## config.mk

```make
export PLATFORM = ihp-sg13g2
export DESIGN_NAME = huff_word_packer
export DESIGN_NICKNAME = d
export VERILOG_FILES = /design/src/rtl/huff_pack_pkg.sv /design/src/rtl/pack_shift_320.sv /design/src/rtl/huff_word_packer.sv
export SDC_FILE = /design/constraint.sdc
export NUM_CORES = 2
export LEC_CHECK = 0
export BUFFER_PORTS_ARGS = -buffer_cell sg13g2_buf_2
export CAP_MARGIN = 40
export CORE_ASPECT_RATIO = 0.9
export CORE_MARGIN = 30
export CORE_UTILIZATION = 40
export DETAILED_ROUTE_END_ITERATION = 8
export GPL_TIMING_DRIVEN = 0
export PLACE_DENSITY_LB_ADDON = 0.08
export SLEW_MARGIN = 10
export SYNTH_ARGS = -nofsm -noshare
export SYNTH_HDL_FRONTEND = slang
export SYNTH_SLANG_ARGS = --single-unit
```

## constraint.sdc

```tcl
create_clock -name clk -period 2.55 [get_ports clk]
set_input_delay 0.255 -clock clk [delete_from_list [all_inputs] [get_ports clk]]
set_output_delay 0.255 -clock clk [all_outputs]
set_load 0.03 [all_outputs]
```

## src/rtl/huff_pack_pkg.sv

```systemverilog
// Shared widths and FSM encoding for the Huffman word packer.
// Latency: n/a (declarations only).
// Backpressure: n/a.
package huff_pack_pkg;

  localparam int OUT_W  = 64;   // output word width
  localparam int IN_W   = 256;  // input chunk width
  localparam int LEN_W  = 8;    // in_len width, 0..255
  localparam int BUF_W  = 320;  // residual buffer; max fill 63+255=318
  localparam int CNT_W  = 9;    // buffer fill count, 0..318
  localparam int BITS_W = 7;    // out_bits width, 0..64

  typedef enum logic [1:0] {
    ST_ACCEPT = 2'd0,  // fill < 64, taking chunks
    ST_DRAIN  = 2'd1,  // fill >= 64, emitting full words
    ST_FLUSH  = 2'd2   // last chunk taken, emitting remainder
  } state_e;

endpackage

```

## src/rtl/pack_shift_320.sv

```systemverilog
// Merges an LSB-first chunk into the residual buffer above its current fill.
// Latency: combinational.
// Backpressure: none; the caller decides when the result is committed.
// Ports: buf_i current buffer, data_i chunk, shamt_i fill count, buf_o merged.
module pack_shift_320
  import huff_pack_pkg::*;
(
  input  logic [BUF_W-1:0] buf_i,
  input  logic [IN_W-1:0]  data_i,
  input  logic [CNT_W-1:0] shamt_i,
  output logic [BUF_W-1:0] buf_o
);

  logic [BUF_W-1:0] data_ext;

  // Bits of buf_i at/above shamt_i are zero and bits of data_i at/above
  // in_len are zero, so a plain OR is a lossless append.
  assign data_ext = {{(BUF_W-IN_W){1'b0}}, data_i};
  assign buf_o    = buf_i | (data_ext << shamt_i);

endmodule

```

## src/rtl/huff_word_packer.sv

```systemverilog
// Repacks variable-length LSB-first chunks into 64-bit words; final word zero-padded with bit count.
// Latency: word valid the cycle after the accept that fills 64 bits or carries in_last.
// Backpressure: in_ready low whenever a word is pending; word held stable until out_ready.
// Ports: clk/reset (async active-low); in_valid/in_ready/in_data/in_len/in_last chunk side;
//        out_valid/out_ready/out_data/out_last/out_bits word side.
module huff_word_packer
  import huff_pack_pkg::*;
(
  input  logic              clk,
  input  logic              reset,
  input  logic              in_valid,
  output logic              in_ready,
  input  logic [IN_W-1:0]   in_data,
  input  logic [LEN_W-1:0]  in_len,
  input  logic              in_last,
  output logic              out_valid,
  input  logic              out_ready,
  output logic [OUT_W-1:0]  out_data,
  output logic              out_last,
  output logic [BITS_W-1:0] out_bits
);

  localparam logic [CNT_W-1:0] CNT_WORD = CNT_W'(OUT_W);

  state_e             state_q, state_d;
  logic [BUF_W-1:0]   acc_q, acc_d, acc_merged;
  logic [CNT_W-1:0]   cnt_q, cnt_d;

  logic               in_ready_q, in_ready_d;
  logic               out_valid_q, out_valid_d;
  logic [OUT_W-1:0]   out_data_q, out_data_d;
  logic               out_last_q, out_last_d;
  logic [BITS_W-1:0]  out_bits_q, out_bits_d;

  logic               acc_fire;
  logic               out_fire;

  pack_shift_320 u_shift (
    .buf_i   (acc_q),
    .data_i  (in_data),
    .shamt_i (cnt_q),
    .buf_o   (acc_merged)
  );

  // Handshakes use the registered flags so nothing combinational from the
  // opposite side leaks into the state decision beyond the qualifier.
  assign acc_fire = in_valid && in_ready_q;
  assign out_fire = out_valid_q && out_ready;

  always_comb begin
    state_d = state_q;
    acc_d   = acc_q;
    cnt_d   = cnt_q;

    unique case (state_q)
      ST_ACCEPT: begin
        if (acc_fire) begin
          acc_d = acc_merged;
          cnt_d = cnt_q + CNT_W'(in_len);
          if (in_last) begin
            state_d = ST_FLUSH;
          end else if (cnt_d >= CNT_WORD) begin
            state_d = ST_DRAIN;
          end
        end
      end
      ST_DRAIN: begin
        if (out_fire) begin
          acc_d = acc_q >> OUT_W;
          cnt_d = cnt_q - CNT_WORD;
          if (cnt_d < CNT_WORD) begin
            state_d = ST_ACCEPT;
          end
        end
      end
      ST_FLUSH: begin
        if (out_fire) begin
          if (cnt_q > CNT_WORD) begin
            acc_d = acc_q >> OUT_W;
            cnt_d = cnt_q - CNT_WORD;
          end else begin
            // Final word gone: start the next stream from a clean buffer.
            acc_d   = '0;
            cnt_d   = '0;
            state_d = ST_ACCEPT;
          end
        end
      end
      default: begin
        state_d = ST_ACCEPT;
      end
    endcase
  end

  // Outputs are precomputed from next-state values so they are plain flops.
  always_comb begin
    in_ready_d  = (state_d == ST_ACCEPT);
    out_valid_d = (state_d != ST_ACCEPT);
    out_data_d  = out_valid_d ? acc_d[OUT_W-1:0] : '0;
    // Empty stream reaches here with cnt 0 and reports out_bits = 0.
    out_last_d  = (state_d == ST_FLUSH) && (cnt_d <= CNT_WORD);
    out_bits_d  = out_last_d ? cnt_d[BITS_W-1:0] : '0;
  end

  always_ff @(posedge clk or negedge reset) begin
    if (!reset) begin
      state_q     <= ST_ACCEPT;
      acc_q       <= '0;
      cnt_q       <= '0;
      in_ready_q  <= 1'b0;
      out_valid_q <= 1'b0;
      out_data_q  <= '0;
      out_last_q  <= 1'b0;
      out_bits_q  <= '0;
    end else begin
      state_q     <= state_d;
      acc_q       <= acc_d;
      cnt_q       <= cnt_d;
      in_ready_q  <= in_ready_d;
      out_valid_q <= out_valid_d;
      out_data_q  <= out_data_d;
      out_last_q  <= out_last_d;
      out_bits_q  <= out_bits_d;
    end
  end

  assign in_ready  = in_ready_q;
  assign out_valid = out_valid_q;
  assign out_data  = out_data_q;
  assign out_last  = out_last_q;
  assign out_bits  = out_bits_q;

endmodule

```

Word-level counts from Yosys, hierarchy flattened
Cells that the tools add are included.

Add/subtract/negate cells: 2. $mul: 0. Divide/modulo/power cells: 0. Magnitude comparators: 4. Eq/ne operators: 6. Shift-type cells: 1. Mux-type cells: 20. Bitwise operators: 1. Reduce and logical (&&, ||, !) cells: 8.

Operators by type and width (number): 320-bit two-way mux (3); 320-bit one-hot mux with 3 select lines (1); 320-bit OR (1); 256-bit by 9-bit << shifter with 320-bit output (1); 256-bit two-way mux (1); 64-bit two-way mux (1); 9-bit two-way mux (4); 9-bit one-hot mux with 3 select lines (1); 2-bit two-way mux (7); 9-bit by 8-bit adder with 9-bit output (1); 9-bit by 7-bit greater-or-equal comparator with 1-bit output, second input constant (1); 9-bit by 7-bit > comparator with 1-bit output, second input constant (1); 9-bit by 7-bit less-or-equal comparator with 1-bit output, second input constant (1); 9-bit by 7-bit < comparator with 1-bit output, second input constant (1); 9-bit by 7-bit subtractor with 9-bit output, second input constant (1); 7-bit two-way mux (1); 2-bit != test, second input constant (3); 2-bit one-hot mux with 3 select lines (1); 2-bit equality test, second input constant (2); 2-bit logical NOT (2); 4-bit AND reduction (1); 1-bit logical AND (3); 3-bit nonzero test (1); 2-bit by 1-bit equality test with 1-bit output, second input constant (1); 2-bit nonzero test (1).

Register bits after elaboration: 405. Bits in latches: 0. Bits in writable memories: 0. ROM bits: 0. Bits of input ports: 269. Output and inout port bits: 74. Logic and storage cells: 51. Memories: 0.

Longest topological paths before layout
Depth after elaboration: 9. Depth in mapped cells: 15. Mapped depth without buffers: 8.

By module
A second synthesis with hierarchy kept.

Cells, all modules: 5661. Area, all modules: 88717.2 um^2.

By module, submodules not included: pack_shift_320 (times used 1, cells each 3920, area an instance 57200.7 um^2, seq. area each 0.0 um^2); huff_word_packer (times used 1, cells each 1741, area an instance 31516.5 um^2, seq. area each 19840.5 um^2).

Worst setup path before layout
No wires, ideal clock.

Path kind: flip-flop to flip-flop. Start: reg cnt_q[0]. End: reg acc_q[312]. Library setup time: 119 ps. Data arrival time: 1669 ps. Required time: 2431 ps. Setup slack: 762 ps. Stages on the path, launching flop included: 13. Buffers on the path: 4. Clock period less this slack: 1788 ps. Path through: dfrbpq_1 buf_16 buf_16 buf_16 buf_16 mux2_2 mux4_1 mux4_1 mux2_1 mux2_1 a221oi_1 nor3_1 a21o_1.

Word-level cells in the longest chain between the ends: 4.

Ends and longest elaborated chain: start: declaration (RTL line huff_word_packer.sv:27) `logic [CNT_W-1:0] cnt_q, cnt_d;`; start signal: assignment (RTL line huff_word_packer.sv:118) `cnt_q <= cnt_d;`; 256-bit by 9-bit << shifter with 320-bit output (RTL line pack_shift_320.sv:19) `assign buf_o = buf_i | (data_ext << shamt_i);`; 320-bit OR (RTL line pack_shift_320.sv:19); 320-bit two-way mux (RTL line huff_word_packer.sv:57) `if (acc_fire) begin`; 320-bit one-hot mux with 3 select lines (RTL line huff_word_packer.sv:55) `unique case (state_q)`; end signal: assignment (RTL line huff_word_packer.sv:108) `acc_q <= '0;`; end signal: assignment (RTL line huff_word_packer.sv:117) `acc_q <= acc_d;`; end: declaration (RTL line huff_word_packer.sv:26) `logic [BUF_W-1:0] acc_q, acc_d, acc_merged;`.

Every way passes these cells. The select of a mux whose other input is x is not followed. A chain may end at the register's enable or synchronous reset.

Final worst setup path
Start: reg cnt_q[0]. End: reg acc_q[125].

Word-level cells in the longest chain between the ends: 4. Elaborated cells between the ends (all ways): 7. Those cells by class: order compare (1); shift (1); mux (4); bitwise (1).

Ends and longest elaborated chain (RTL line): 256-bit by 9-bit << shifter with 320-bit output / 9-bit by 7-bit > comparator with 1-bit output (equally long branches) (pack_shift_320.sv:19, huff_word_packer.sv:78); 320-bit OR / 256-bit two-way mux (equally long branches) (pack_shift_320.sv:19, huff_word_packer.sv:78); 320-bit two-way mux, on equally long branches (huff_word_packer.sv:57, huff_word_packer.sv:77); 320-bit one-hot mux with 3 select lines * (huff_word_packer.sv:55).

Mark *: on every way between the ends. The rest lies on a longest branch, timed or not. The select of a mux whose other input is x is not followed.

==> results.cfg <==
[timing]
finalMaxSlewViolations = 0
setup_slack_ns = -0.0287
skew_ns = 0.0193
finalHoldViolCount = 0
finalCriticalPeriod_ns = 2.58
finalSetupViolCount = 5
slew_headroom_pct = 77.1
rsz0062_at_grt = true
timing.fmax_mhz = 388
finalCritPeriodShare_pct = 101
worst_pin_slew_ns = 0.573
drv_fanout = 0

[hold_path]
hp-class = input pin to flip-flop

[floorplanning]
initial_utilization_pct = 40.3
die_x_um = 521
fp-row-count = 109
tapCellCount = 0
io-pin-count = 343
core_area_sq_mm = 0.190
die_area_sq_mm = 0.247
die_h_um = 475

[drt]
wire_per_inst_um = 67.7
drc_errors = 0
wl_metal3_mm = 162
wl_metal2_mm = 132
wl_metal4_mm = 55.5
wl_mm = 362
drt_first_pass_iters = 7
ant_nets = 0
post_drt_via_cell_ratio = 8.61
drt_iter0_markers = 6331
vias = 46000

[final_layout]
final_area_sq_mm = 0.0893
final_cells = 5340
final_core_util_pct = 47.0
fillCellCount = 11200
drive_above_1_share_pct = 23.7
area_delta_synth_final_pct = 16.7
layout_common_cells = buf_2, buf_1, mux2_1
nNetsFinal = 5601
layout_commonest_cell = buf_2

[placed_design]
place_congestion = 0.825
dp.cells = 5113
placed_cell_area_sq_mm = 0.0828
io_buffers = 327
hpwl_mm = 314

[global_route]
metal4_usage_pct = 6.51
grt-ovfl-total = 0
metal2_usage_pct = 35.4
grt_max_degree = 9
metal3_usage_pct = 30.0
grt_pass1_vias = 45000
grt_pass1_wl_mm = 467
top_usage_layer = Metal2
grt_util_all_layers_pct = 18.1
grt_antenna_before_repair = 6

[synthesis]
syn_area_sq_mm = 0.0765
ys_warn_count = 1
netlist_instances = 4327
synth_seq_cells = 405
ys_top_cells_by_area = dfrbpq_1, mux4_1, mux2_1, nand2_1, buf_2
yosysSeqAreaShare_pct = 25.9
netlist.area_leader.share_pct = 25.9
syn_avg_cell_area_sq_um = 17.7
synth_top_area_cell = dfrbpq_1
synthDistinctLibCells = 39
syn-num-nets = 4596

[worst_setup_path]
cp_top_family = multiplexers
crit_fanout = 8
arrival_ns = 2.76
path_buf_inv = 6
slowest_delay_ns = 0.42
cp_common_cell = buf_16
path_cells = buf_16, buf_16, buf_16, buf_2, mux2_1, and2_1, buf_1, mux4_1, buf_2, mux4_1, mux2_1, nand2_1, nand3_1
path_class = flip-flop to flip-flop
crit_path_end_kind = flip-flop
slowest_stage = mux4_1
worst_setup_path_start_kind = flip-flop
worstPathRequired_ns = 2.73

[clocking]
cts_tree = built
insertion_delay_ns = 0.31
cts_made_buffers = 60
path_clk_slew_ns = 0.03
cts.path.max_buffers = 3
htree_levels = 3
cts-root-buf = buf_16
hold_buffers = 0
clock_sinks = 405

[status]
status = finished with violations
violations = negative setup slack

[job]
drv_cap = 0
==> stage by stage <==
step                setup slack, ns   TNS, ns  hold WS (ns)
floorplan                     0.762         0         0.261
global placement              -3.29  -1268.60         0.271
detailed placement            -1.39   -300.24         0.277
CTS                       0.0000966         0         0.198
global route                -0.0719    -0.217         0.138
finish                      -0.0287   -0.0782         0.254
==> flip-flops by register name (all words and copies together) (netlist names) <==
| register | flops |
|---|---|
| out_data | 64 |
| out_valid | 1 |
| out_last | 1 |
| in_ready | 1 |
| state_q | 2 |
| acc_q | 320 |
| out_bits | 7 |
| cnt_q | 9 |
==> layer usage <==
| metal | share of wire [%] | vias up |
|---|---|---|
| Metal5 | 3.5 | - |
| Metal4 | 15 | 892 |
| Metal3 | 45 | 3905 |
| Metal2 | 36 | 22300 |
| Metal1 | - | 18900 |
==> kinds of logic after synthesis <==
| logic type | Yosys count | share of synthesized area [%] |
|---|---|---|
| and+or+nand+nor | 1285 | 14.6 |
| muxes | 1124 | 38.5 |
| buffers and inverters | 801 | 10.7 |
| AOI/OAI and AO/OA | 705 | 10.2 |
| DFF | 405 | 25.9 |
| xor gates and xnor gates | 7 | 0.133 |
==> cells in the mapped netlist, drive strengths merged <==
cell type and n:
a21o 62, a21oi 161, a221oi 160, a22oi 140, and2 87, and3 142
and4 1, buf 715, dfrbpq 405, inv 86, mux2 669, mux4 455
nand2 503, nand2b 28, nand3 211, nand3b 4, nand4 30, nor2 185
nor2b 15, nor3 36, nor4 15, o21ai 182, or2 20, or3 7
or4 1, xnor2 5, xor2 2
==> area by class of cell <==
type	count	area [sq um]	area share [%]
Antenna cell	3	16.3	0.0183
Buffer	705	7910	8.86
Clock buffer	65	2950	3.30
Clock inverter	2	12.7	0.0142
Inverter	86	477	0.534
Multi-Input combinational cell	3121	48900	54.8
Sequential cell	405	19800	22.2
Timing Repair Buffer	953	9160	10.3
==> worst register-to-register path, stage by stage, from the launching register on <==
cell	delay, ns
dfrbpq_2	0.19
buf_16	0.09
buf_16	0.09
buf_16	0.08
buf_2	0.16
mux2_1	0.25
and2_1	0.12
buf_1	0.15
mux4_1	0.20
buf_2	0.17
mux4_1	0.42
mux2_1	0.26
nand2_1	0.17
nand3_1	0.08
==> worst paths after layout <==
kind / start / cells after the start / endpoint / slack [ns]
setup / recovery: cnt_q[0] / 13 / acc_q[125] / -0.03
hold / removal: in_last / 4 / state_q[1] / 0.25
setup reg to reg: cnt_q[0] / 13 / acc_q[125] / -0.03
hold reg to reg: acc_q[300] / 2 / acc_q[300] / 0.29
max in group asynchronous: reset / 6 / acc_q[211] / 0.83
min in group asynchronous: reset / 2 / acc_q[299] / 0.47
==> what timing repair did <==
item / CTS / global route
endpoints found under the setup margin: 396 / 250
pin swaps: 27 / 44
setup buffers: 69 / 101
resized for setup: 324 / 213
Power is not shown: default switching activity piles up to over one toggle a cycle in this logic, so the estimate is an artifact.
